**src/rtl/rv_pkg.sv**
```systemverilog
// Shared RV32I definitions for the instruction encoder: major opcodes,
// command classes, encoder FSM states and the canonical NOP word.
package rv_pkg;

    localparam logic [6:0] OP_LOAD   = 7'b0000011;
    localparam logic [6:0] OP_STORE  = 7'b0100011;
    localparam logic [6:0] OP_OP     = 7'b0110011;
    localparam logic [6:0] OP_BRANCH = 7'b1100011;
    localparam logic [6:0] OP_IMM    = 7'b0010011;
    localparam logic [6:0] OP_JAL    = 7'b1101111;
    localparam logic [6:0] OP_JALR   = 7'b1100111;
    localparam logic [6:0] OP_LUI    = 7'b0110111;
    localparam logic [6:0] OP_AUIPC  = 7'b0010111;

    // funct7 used by sub / sra / srai
    localparam logic [6:0] F7_ALT = 7'b0100000;

    // addi x0, x0, 0
    localparam logic [31:0] NOP_INSN = 32'h0000_0013;

    typedef enum logic [3:0] {
        CLS_LOAD   = 4'd0,
        CLS_STORE  = 4'd1,
        CLS_RTYPE  = 4'd2,
        CLS_BRANCH = 4'd3,
        CLS_ITYPE  = 4'd4,
        CLS_JAL    = 4'd5,
        CLS_JALR   = 4'd6,
        CLS_LUI    = 4'd7,
        CLS_AUIPC  = 4'd8
    } cmd_class_e;

    typedef enum logic [1:0] {
        ST_IDLE = 2'd0,
        ST_RUN  = 2'd1,
        ST_DONE = 2'd2
    } enc_state_e;

endpackage

```
**src/rtl/instr_field_pack.sv**
```systemverilog
// Combinational RV32I field packer: turns a command class plus register,
// funct and immediate fields into a 32-bit instruction word. Flags classes
// outside the decoded opcode set. When ENC_CHECK_EN is defined it also
// reports fields that would not survive encoding (out-of-range or odd
// immediates, funct3 values with no meaning for the class).
module instr_field_pack
    import rv_pkg::*;
(
    input  logic [3:0]  cls,
    input  logic [2:0]  funct3,
    input  logic        alt,
    input  logic [4:0]  rd,
    input  logic [4:0]  rs1,
    input  logic [4:0]  rs2,
    input  logic [31:0] imm,
    output logic [31:0] word,
    output logic        illegal,
    output logic        chk_fail
);

    logic       is_shift;
    logic [6:0] f7;

    assign is_shift = (funct3 == 3'b001) || (funct3 == 3'b101);
    assign f7       = alt ? F7_ALT : 7'b0000000;

    // Pack the fields in the instruction format selected by the class
    always_comb begin
        word    = NOP_INSN;
        illegal = 1'b0;
        case (cls)
            CLS_LOAD:   word = {imm[11:0], rs1, funct3, rd, OP_LOAD};
            CLS_STORE:  word = {imm[11:5], rs2, rs1, funct3, imm[4:0], OP_STORE};
            CLS_RTYPE:  word = {f7, rs2, rs1, funct3, rd, OP_OP};
            CLS_BRANCH: word = {imm[12], imm[10:5], rs2, rs1, funct3,
                                imm[4:1], imm[11], OP_BRANCH};
            CLS_ITYPE: begin
                if (is_shift)
                    word = {f7, imm[4:0], rs1, funct3, rd, OP_IMM};
                else
                    word = {imm[11:0], rs1, funct3, rd, OP_IMM};
            end
            CLS_JAL:    word = {imm[20], imm[10:1], imm[11], imm[19:12], rd, OP_JAL};
            CLS_JALR:   word = {imm[11:0], rs1, funct3, rd, OP_JALR};
            CLS_LUI:    word = {imm[31:12], rd, OP_LUI};
            CLS_AUIPC:  word = {imm[31:12], rd, OP_AUIPC};
            default:    illegal = 1'b1;
        endcase
    end

`ifdef ENC_CHECK_EN
    logic fit12;
    logic fit13;
    logic fit21;

    // A value fits N signed bits when everything above bit N-2 is a copy of the sign
    assign fit12 = (&imm[31:11]) | ~(|imm[31:11]);
    assign fit13 = (&imm[31:12]) | ~(|imm[31:12]);
    assign fit21 = (&imm[31:20]) | ~(|imm[31:20]);

    // Reject fields the chosen format would silently truncate or misinterpret
    always_comb begin
        chk_fail = 1'b0;
        case (cls)
            CLS_LOAD:   chk_fail = ~fit12 | (funct3 == 3'b011) | (funct3[2:1] == 2'b11);
            CLS_STORE:  chk_fail = ~fit12 | funct3[2] | (funct3[1:0] == 2'b11);
            CLS_BRANCH: chk_fail = ~fit13 | imm[0] | (funct3[2:1] == 2'b01);
            CLS_ITYPE:  chk_fail = ~fit12 | (is_shift & (|imm[11:5]));
            CLS_JAL:    chk_fail = ~fit21 | imm[0];
            CLS_JALR:   chk_fail = ~fit12 | (funct3 != 3'b000);
            CLS_LUI,
            CLS_AUIPC:  chk_fail = |imm[11:0];
            default:    chk_fail = 1'b0;
        endcase
    end
`else
    assign chk_fail = 1'b0;
`endif

endmodule

```
**src/rtl/instr_encoder.sv**
```systemverilog
// Sequential RV32I instruction encoder / program loader. Accepts field-level
// commands over valid/ready, packs them through instr_field_pack and writes
// the resulting words to consecutive instruction-memory addresses through a
// single output register.
// Optional build macro: ENC_CHECK_EN enables per-command field checking.
module instr_encoder
    import rv_pkg::*;
#(
    parameter int          ADDR_W    = 11,
    parameter int unsigned BASE_ADDR = 0
) (
    input  logic              clk_i,
    input  logic              rst_ni,
    input  logic              start_i,
    input  logic              cmd_valid_i,
    output logic              cmd_ready_o,
    input  logic [3:0]        cmd_class_i,
    input  logic [2:0]        cmd_funct3_i,
    input  logic              cmd_alt_i,
    input  logic [4:0]        cmd_rd_i,
    input  logic [4:0]        cmd_rs1_i,
    input  logic [4:0]        cmd_rs2_i,
    input  logic [31:0]       cmd_imm_i,
    input  logic              cmd_last_i,
    output logic              imem_wren_o,
    output logic [ADDR_W-1:0] imem_addr_o,
    output logic [31:0]       imem_wdata_o,
    input  logic              imem_ready_i,
    output logic [ADDR_W:0]   word_cnt_o,
    output logic              done_o,
    output logic              err_o
);

    localparam logic [ADDR_W-1:0] BASE_W   = ADDR_W'(BASE_ADDR);
    localparam logic [ADDR_W-1:0] ADDR_ONE = ADDR_W'(1);
    localparam logic [ADDR_W:0]   CNT_ONE  = (ADDR_W + 1)'(1);

    enc_state_e        state_q;
    enc_state_e        state_d;

    logic              vld_p1;
    logic              last_p1;
    logic [31:0]       wdata_p1;
    logic [ADDR_W-1:0] addr_q;
    logic [ADDR_W:0]   cnt_q;
    logic              done_q;
    logic              err_q;

    logic [31:0]       pack_word;
    logic              pack_illegal;
    logic              pack_fail;

    logic              at_top;
    logic              ovf_hold;
    logic              wr_hs;
    logic              accept;
    logic              reject;
    logic              take;

    instr_field_pack u_pack (
        .cls      (cmd_class_i),
        .funct3   (cmd_funct3_i),
        .alt      (cmd_alt_i),
        .rd       (cmd_rd_i),
        .rs1      (cmd_rs1_i),
        .rs2      (cmd_rs2_i),
        .imm      (cmd_imm_i),
        .word     (pack_word),
        .illegal  (pack_illegal),
        .chk_fail (pack_fail)
    );

    // A non-last word sitting at the top address will overflow when written,
    // so nothing further may be accepted behind it.
    assign at_top   = (addr_q == {ADDR_W{1'b1}});
    assign ovf_hold = vld_p1 & at_top & ~last_p1;
    // A restart discards the pending word rather than completing it
    assign wr_hs    = vld_p1 & imem_ready_i & ~start_i;
    assign accept   = cmd_valid_i & cmd_ready_o;
    assign reject   = accept & (pack_illegal | pack_fail);
    assign take     = accept & ~reject;

    // FSM state register
    always_ff @(posedge clk_i or negedge rst_ni) begin
        if (!rst_ni) state_q <= ST_IDLE;
        else         state_q <= state_d;
    end

    // FSM next state: finish on the last word's write, a dropped last
    // command, or an address overflow; start always (re)enters RUN
    always_comb begin
        state_d = state_q;
        case (state_q)
            ST_IDLE: if (start_i) state_d = ST_RUN;
            ST_RUN: begin
                if (!start_i) begin
                    if (wr_hs && (last_p1 || at_top)) state_d = ST_DONE;
                    else if (reject && cmd_last_i)    state_d = ST_DONE;
                end
            end
            ST_DONE: if (start_i) state_d = ST_RUN;
            default: state_d = ST_IDLE;
        endcase
    end

    // FSM outputs: take a command only while running, not restarting, with
    // room in the output register and no overflow pending
    always_comb begin
        cmd_ready_o = (state_q == ST_RUN) & ~start_i & (~vld_p1 | imem_ready_i) & ~ovf_hold;
    end

    // Output register, write address, word counter and status flags
    always_ff @(posedge clk_i or negedge rst_ni) begin
        if (!rst_ni) begin
            vld_p1   <= 1'b0;
            last_p1  <= 1'b0;
            wdata_p1 <= '0;
            addr_q   <= BASE_W;
            cnt_q    <= '0;
            done_q   <= 1'b0;
            err_q    <= 1'b0;
        end else if (start_i) begin
            vld_p1  <= 1'b0;
            last_p1 <= 1'b0;
            addr_q  <= BASE_W;
            cnt_q   <= '0;
            done_q  <= 1'b0;
            err_q   <= 1'b0;
        end else begin
            // stage boundary: accepted command -> registered memory write
            if (take) begin
                vld_p1   <= 1'b1;
                last_p1  <= cmd_last_i;
                wdata_p1 <= pack_word;
            end else if (wr_hs) begin
                vld_p1 <= 1'b0;
            end
            if (wr_hs) begin
                addr_q <= addr_q + ADDR_ONE;
                cnt_q  <= cnt_q + CNT_ONE;
                if (last_p1)      done_q <= 1'b1;
                else if (at_top)  err_q  <= 1'b1;
            end
            if (reject) begin
                err_q <= 1'b1;
                if (cmd_last_i) done_q <= 1'b1;
            end
        end
    end

    assign imem_wren_o  = vld_p1;
    assign imem_addr_o  = addr_q;
    assign imem_wdata_o = wdata_p1;
    assign word_cnt_o   = cnt_q;
    assign done_o       = done_q;
    assign err_o        = err_q;

endmodule

```
**config.mk**
```make
export PLATFORM = ihp-sg13g2
export DESIGN_NAME = instr_encoder
export DESIGN_NICKNAME = d
export VERILOG_FILES = /design/src/rtl/rv_pkg.sv /design/src/rtl/instr_field_pack.sv /design/src/rtl/instr_encoder.sv
export SDC_FILE = /design/constraint.sdc
export NUM_CORES = 1
export LEC_CHECK = 0
export BUFFER_PORTS_ARGS = -buffer_cell sg13g2_buf_4
export CORE_UTILIZATION = 40
export CTS_BUF_LIST = sg13g2_buf_2 sg13g2_buf_4 sg13g2_buf_8
export DETAILED_ROUTE_END_ITERATION = 8
export PLACE_DENSITY = 0.65
export SLEW_MARGIN = 10
export SYNTH_ARGS = -nofsm -noshare
export SYNTH_HDL_FRONTEND = slang
export SYNTH_HIERARCHICAL = 1
export SYNTH_SLANG_ARGS = --single-unit
```
**constraint.sdc**
```tcl
create_clock -name clk_i -period 2.8 [get_ports clk_i]
set_input_delay 0.14 -clock clk_i [delete_from_list [all_inputs] [get_ports clk_i]]
set_output_delay 0.14 -clock clk_i [all_outputs]
set_load 0.1 [all_outputs]
```
==> results of run 1 <==
## power groups by stage
stage          sequential, mW  combinational, mW  clock (mW)
3_5_place_dp             1.44              0.896           0
5_1_grt                  1.44              0.927       0.722
6_report                 1.43              0.890       0.675
2_1_floorplan            1.89              0.160           0
4_1_cts                  1.43              0.895       0.687
3_3_place_gp             1.44              0.888           0
## metal layers
metal | track usage, % | up-vias
Metal1 | - | 1597
Metal3 | 13.2 | 32
Metal5 | 0 | -
Metal4 | 0 | 0
Metal2 | 16.8 | 1398
## kinds of logic (layout without fill, tap and decap cells)
group / count (synthesis) / in the layout / synth area share [%]
AND/OR/NAND/NOR: 124 / 124 / 17.3
flip-flops: 61 / 61 / 48.6
other: 2 / 3 / 0.236
multiplexers: 33 / 33 / 9.86
buffers and inverters: 38 / 190 / 5.97
XOR/XNOR: 23 / 23 / 5.43
AO/OA/AOI/OAI: 76 / 76 / 12.6
## per-stage QoR
stage          cell area (um^2)  utilization, %
4_1_cts                    8270            55.4
3_5_place_dp               7830            52.5
2_1_floorplan              6150               -
6_report                   8290            55.5
3_3_place_gp               7830            52.5
5_1_grt                    8290            55.5
## cell type report
type / count / share of cell area (%)
Multi-Input combinational cell: 256 / 33.5
Inverter: 17 / 1.12
Clock inverter: 3 / 0.197
Timing Repair Buffer: 153 / 24.1
Tie cell: 3 / 0.263
Sequential cell: 61 / 36.1
Clock buffer: 17 / 4.73
## registers in the layout, indices dropped and copies added, names as in the netlist
register      flops
imem_wdata_o     32
word_cnt_o       12
imem_addr_o      11
state_q           2
done_o            1
err_o             1
imem_wren_o       1
last_p1           1
## worst max-delay path, stage by stage (launching register included)
cell      delay [ns]
dfrbpq_1        0.24
nand3_1         0.21
nor4_2          0.20
nand2_2         0.15
nand2_2         0.13
buf_1           0.21
buf_1           0.25
mux2_1          0.21
## synthesized netlist by cell type (8+ instances only)
cell,count,area [um^2]
nor2_1,35,254
mux2_1,29,526
buf_1,14,102
nand3_1,18,163
inv_1,17,92.5
or2_1,8,72.6
a21oi_1,11,99.8
xor2_1,16,232
nand2_1,30,218
o21ai_1,27,245
dfrbpq_1,61,2990
a22oi_1,33,358
## worst min-delay path by stage
stage	from	cells after the start	end
after floorplan	rst_ni	0	done_o
after global placement	start_i	2	imem_addr_o[6]
after detailed placement	start_i	2	imem_addr_o[7]
after CTS	rst_ni	1	imem_addr_o[10]
after global routing	imem_ready_i	3	imem_wren_o
final	imem_ready_i	3	imem_wren_o
## repair_timing
item	4_1_cts	5_1_grt
endpoints found under the hold margin	5	2
resized for setup	0	0
hold buffers	2	1
==> impl_metrics.json, run 1 <==
{
  "final_cell_mix": "buf_4 (120), dfrbpq_1 (61), nor2_1 (35)",
  "fillers": 822,
  "synth_flop_cell": "dfrbpq_1",
  "critical_path_class": "register to register",
  "antenna_found_initial": 0,
  "power.internal_mw": 2.08,
  "finalNonFillerCells": 510,
  "rr_worst_depth": 7,
  "status": "finished with violations",
  "violations": "max-fanout violations",
  "cp_max_fo": 8,
  "clk_latency_ns": 0.33,
  "max_freq_mhz": 582,
  "die_w_um": 159,
  "routed_wl_um": 13700,
  "cts_root_buf": "buf_4",
  "port_buffers": 119,
  "p_sw_share_pct": 30.5,
  "p_comb_share_pct": 29.7,
  "regToRegSetupSlack_ns": 1.08,
  "hold_viol": 0,
  "finClkSkew_ns": 0.00317,
  "setup_ws_ns": 1.08,
  "cp.required_ns": 3.01,
  "finalCritPeriodShare_pct": 61.3,
  "core-area_um2": 14900,
  "grt_overflow_total": 0,
  "drc": 0,
  "maxSlewViolCount": 0,
  "p_leak_nw": 478,
  "setup_tns_ns": 0,
  "cts_tree": "done",
  "diodes": 0,
  "dr_wl_metal4_um": 154,
  "cts.clk_slew.worst_paths_ns": 0.03,
  "worst_slew_pin_slew_ns": 0.486,
  "crit_path_start_kind": "register",
  "ant_nets": 0,
  "ys.warnings.count": 4,
  "clk_path_buf_depth": 2,
  "clkSinkCount": 61,
  "clkPwrFrac_pct": 22.5,
  "timing.hold.ws_ns": 0.0679,
  "arrival_ns": 1.93,
  "power_density_nw_per_um2": 361,
  "setup_viol": 0,
  "top_layer": "Metal4",
  "grt_max_degree": 17,
  "wl_metal3_um": 6950,
  "post_drt_wl_per_cell_um": 26.8,
  "cts-htree-levels": 4,
  "layout-drive-gt1-share_pct": 28.6,
  "fp-row-count": 32,
  "dp_cells": 487,
  "end_kind": "register",
  "multi_input_area_um2": 2780,
  "syn_inst": 357,
  "vias_per_cell": 5.94,
  "final_common_cell": "buf_4",
  "finalCriticalPeriod_ns": 1.72,
  "irDropWorstVdd_mv": 2.80,
  "worstSetupStartpoint": "imem_addr_o[2]",
  "grt_pass1_vias": 3350,
  "fin_nets": 570,
  "dp_slack_ns": 1.07,
  "routabilityCongestion": 0.556,
  "p_seq_share_pct": 47.7,
  "maxSlewHeadroom_pct": 80.6,
  "area_delta_synth_final_pct": 34.9,
  "drv_cap": 0,
  "syn_area_um2": 6150,
  "synth_seq_area_share_pct": 48.6,
  "track_usage_pct": 7.41,
  "finalPower_mw": 2.99,
  "syn_area_per_cell_um2": 17.2,
  "ios": 120,
  "min_path_type": "input pin to register",
  "ys_ff_latch": 61,
  "die_area_um2": 25300,
  "yosysUniqueCellTypes": 34,
  "seqCellArea_um2": 2990,
  "dp_hpwl_um": 11100,
  "wl_metal2_um": 6580,
  "numCtsBuffers": 17,
  "start_util_pct": 41.2,
  "drtIter0Drc": 148,
  "p_switching_uw": 912,
  "drt_pass1_iterations": 4,
  "timing.rr.start": "imem_addr_o[2]",
  "rsz0062_at_grt": "false",
  "vias": 3027,
  "r2r-end": "imem_wdata_o[8]",
  "cp-endpoint": "imem_wdata_o[8]",
  "grt_pass1_wl_um": 21400,
  "post-cts-setup-buffers": 0,
  "n_tap_cell": 0,
  "fanout_violations": 1,
  "die_h_um": 159
}
Note: power is estimated with default switching activity, not from simulation.
==> run 2: changes to the inputs <==
Clock period 2.8 ns to 1.6 ns, I/O delays scaled along.
==> impl_metrics.json, run 2 (same netlist as run 1, synthesis figures left out) <==
{
  "max_freq_mhz": 725,
  "p_leak_nw": 474,
  "ant_nets": 0,
  "worst_slew_pin_slew_ns": 0.499,
  "die_w_um": 159,
  "drt_pass1_iterations": 4,
  "finalNonFillerCells": 517,
  "fin_nets": 577,
  "irDropWorstVdd_mv": 8.54,
  "routed_wl_um": 13700,
  "fanout_violations": 1,
  "rsz0062_at_grt": "false",
  "clk_path_buf_depth": 2,
  "power_density_nw_per_um2": 628,
  "finalCriticalPeriod_ns": 1.38,
  "routabilityCongestion": 0.554,
  "numCtsBuffers": 17,
  "cp.required_ns": 1.52,
  "start_util_pct": 41.2,
  "finClkSkew_ns": 0.00671,
  "port_buffers": 119,
  "largest_register_ffs": 32,
  "finalCritPeriodShare_pct": 86.2,
  "hold_viol": 0,
  "grt_overflow_total": 0,
  "final_common_cell": "buf_4",
  "violations": "max-fanout violations",
  "die_area_um2": 25300,
  "layout-drive-gt1-share_pct": 28.4,
  "dp_cells": 492,
  "setup_viol": 0,
  "fp-row-count": 32,
  "crit_path_start_kind": "register",
  "cts-htree-levels": 4,
  "setup_tns_ns": 0,
  "dp_hpwl_um": 11200,
  "end_kind": "output port",
  "die_h_um": 159,
  "regToRegSetupSlack_ns": 0.27,
  "cp_max_fo": 5,
  "critical_path_class": "register to output port",
  "vias": 3046,
  "diodes": 0,
  "vias_per_cell": 5.89,
  "drv_cap": 0,
  "maxSlewHeadroom_pct": 80.1,
  "track_usage_pct": 7.53,
  "min_path_type": "input pin to register",
  "clk_latency_ns": 0.34,
  "cts_root_buf": "buf_4",
  "grt_max_degree": 17,
  "arrival_ns": 1.30,
  "cts_tree": "done",
  "drc": 0,
  "maxSlewViolCount": 0,
  "clkSinkCount": 61,
  "final_cell_mix": "buf_4 (120), dfrbpq_1 (61), nor2_1 (35), buf_1 (35), a22oi_1 (33)",
  "grt_pass1_vias": 3276,
  "cts.clk_slew.worst_paths_ns": 0.03,
  "drtIter0Drc": 129,
  "n_tap_cell": 0,
  "ios": 120,
  "status": "finished with violations",
  "post_drt_wl_per_cell_um": 26.5,
  "post-cts-setup-buffers": 0,
  "fillers": 807,
  "grt_pass1_wl_um": 21600,
  "antenna_found_initial": 0,
  "area_delta_synth_final_pct": 36.0,
  "core-area_um2": 14900
}
-- run 2: worst max-delay path, stage by stage (launching register included) --
cell and delay (ns):
dfrbpq_1 0.23, nand3_1 0.19, nor4_2 0.21, o21ai_1 0.09, and2_1 0.10, buf_4 0.14
-- run 2: metal layers --
layer	global-route usage, %	share of wire (%)	routed length [um]
Metal5	0	0.051	7
Metal4	0	1.6	213
Metal3	13.2	50	6900
Metal2	17.4	48	6600
-- run 2: path summary, 6_finish.rpt --
kind / start / endpoint / cells past startpoint
max: imem_addr_o[2] / cmd_ready_o / 5
min: cmd_rs2_i[1] / imem_wdata_o[21] / 4
max reg2reg: imem_addr_o[2] / imem_wdata_o[9] / 6
min reg2reg: err_o / err_o / 2
max in group asynchronous: rst_ni / word_cnt_o[4] / 4
min in group asynchronous: rst_ni / imem_wdata_o[24] / 2
-- run 2: per-stage QoR --
step           area, um^2  setup slack, ns  power (mW)  util (%)  hold WS [ns]
3_5_place_dp         7870            0.224        4.09      52.7         0.283
5_1_grt              8360           0.0649        5.42      56.0        0.0130
6_report             8360            0.220        5.25      56.0        0.0252
3_3_place_gp         7870            0.250        4.08      52.7         0.281
4_1_cts              8340            0.204        5.28      55.9        0.0109
2_1_floorplan        6150          0.00348        3.59         -         0.177
-- run 2: power by group --
group          total [mW]  internal, mW  switching [mW]
logic                1.56         0.490            1.07
clock network        1.19         0.758           0.428
registers            2.50          2.40           0.104
-- run 2: layout make-up --
| type | count | area [um^2] | area share [%] |
|---|---|---|---|
| inverters | 17 | 92.5 | 1.11 |
| clock buffers | 17 | 392 | 4.69 |
| flip-flops and latches | 61 | 2990 | 35.7 |
| multi-input cells | 256 | 2780 | 33.2 |
| clock inverters | 3 | 16.3 | 0.195 |
| tie cells | 3 | 21.8 | 0.260 |
| repair buffers | 160 | 2070 | 24.8 |
-- run 2: repair_timing --
item,CTS,global route
gates resized for setup,0,0
hold buffers,4,1
endpoints found under the hold margin,6,1
==> run 3: changes to the inputs <==
Settings changed: RECOVER_POWER set to 100.
==> impl_metrics.json, run 3 (same netlist as run 1, synthesis figures left out) <==
{
  "status": "finished with violations",
  "violations": "max-fanout violations",
  "fin_util_pct": 53.1,
  "clk_latency_ns": 0.33,
  "grt_pass1_vias": 3276,
  "finalCritPeriodShare_pct": 86.9,
  "crit_path_start_kind": "register",
  "routed_wl_um": 13700,
  "dr_wl_metal4_um": 220,
  "n_tap_cell": 0,
  "ant_nets": 0,
  "cp.required_ns": 1.81,
  "track_usage_pct": 7.53,
  "port_buffers": 119,
  "finalCriticalPeriod_ns": 1.39,
  "vias_per_cell": 5.90,
  "critical_path_class": "register to register",
  "cts_root_buf": "buf_4",
  "ios": 120,
  "wl_metal2_um": 6620,
  "final_common_cell": "buf_1",
  "wl_metal3_um": 6890,
  "layout-drive-gt1-share_pct": 16.6,
  "fanout_violations": 1,
  "drv_cap": 0,
  "dp_cells": 492,
  "p_leak_nw": 485,
  "setup_viol": 0,
  "timing.hold.ws_ns": 0.0262,
  "clkSinkCount": 61,
  "max_freq_mhz": 719,
  "multi_input_area_um2": 2770,
  "cts-htree-levels": 4,
  "largest_register_ffs": 32,
  "irDropWorstVdd_mv": 8.46,
  "finClkSkew_ns": 0.00698,
  "setup_tns_ns": 0,
  "die_w_um": 159,
  "diodes": 0,
  "drtIter0Drc": 140,
  "maxSlewHeadroom_pct": 79.9,
  "min_path_type": "input pin to register",
  "final_cell_mix": "buf_1 (95), dfrbpq_1 (61), buf_4 (60)",
  "hold_viol": 0,
  "power_density_nw_per_um2": 640,
  "rsz0062_at_grt": "false",
  "worst_slew_pin_slew_ns": 0.505,
  "cp_max_fo": 7,
  "seqCellArea_um2": 2990,
  "die_h_um": 159,
  "grt_overflow_total": 0,
  "cts_tree": "done",
  "maxSlewViolCount": 0,
  "grt_pass1_wl_um": 21600,
  "fp-row-count": 32,
  "finalPower_mw": 5.07,
  "post_drt_wl_per_cell_um": 26.6,
  "dp_hpwl_um": 11200,
  "area_delta_synth_final_pct": 28.9,
  "routabilityCongestion": 0.554,
  "start_util_pct": 41.2,
  "cts.clk_slew.worst_paths_ns": 0.03,
  "cts_resized": 0,
  "finalNonFillerCells": 517,
  "arrival_ns": 1.60,
  "end_kind": "register",
  "numCtsBuffers": 17,
  "clk_path_buf_depth": 2,
  "vias": 3051,
  "antenna_found_initial": 0,
  "fillers": 853,
  "drc": 0,
  "grt_max_degree": 17,
  "drt_pass1_iterations": 4,
  "die_area_um2": 25300,
  "fin_nets": 577,
  "core-area_um2": 14900
}
run 3: what timing repair did:
| item | CTS | global route |
|---|---|---|
| endpoints found under the hold margin | 6 | 1 |
| setup buffers | 0 | 0 |
| hold buffers | 4 | 1 |
run 3: cell type report:
class / count / area share [%]
clock buffers: 17 / 4.95
clock inverters: 3 / 0.206
inverters: 17 / 1.17
multi-input cells: 256 / 35.0
flip-flops and latches: 61 / 37.7
tie cells: 3 / 0.275
repair buffers: 160 / 20.7
run 3: through the flow:
| stage | cell area, um^2 | setup slack [ns] |
|---|---|---|
| floorplan | 6150 | 0.00348 |
| global route | 7920 | 0.0541 |
| global placement | 7870 | 0.250 |
| detailed placement | 7870 | 0.224 |
| finish | 7920 | 0.210 |
| CTS | 8340 | 0.204 |
run 3: power by group:
group	switching, mW	total, mW	internal, mW
Sequential	0.0924	2.49	2.40
Clock	0.423	1.18	0.757
Combinational	1.07	1.40	0.324
run 3: metal layers:
metal | part of all wire (%) | vias up | global-route usage [%]
Metal3 | 50 | 45 | 13.2
Metal4 | 1.6 | 0 | 0
Metal1 | - | 1618 | -
Metal5 | 0 | - | 0
Metal2 | 48 | 1388 | 17.4
run 3: critical path, stage by stage, from the launching register on:
cell	delay [ns]
dfrbpq_1	0.22
nand3_1	0.18
nor4_2	0.23
nand2_2	0.09
nand2_1	0.12
buf_1	0.22
mux2_1	0.20
run 3: path summary, 6_finish.rpt:
| kind | from | to | slack [ns] | depth (start not counted) |
|---|---|---|---|---|
| min in group asynchronous | rst_ni | imem_wdata_o[24] | 0.39 | 2 |
| hold reg to reg | err_o | err_o | 0.30 | 2 |
| hold / removal | cmd_rs2_i[1] | imem_wdata_o[21] | 0.03 | 4 |
| setup / recovery | imem_addr_o[5] | imem_wdata_o[9] | 0.21 | 6 |
| max in group asynchronous | rst_ni | word_cnt_o[4] | 0.66 | 4 |
| setup reg to reg | imem_addr_o[5] | imem_wdata_o[9] | 0.21 | 6 |
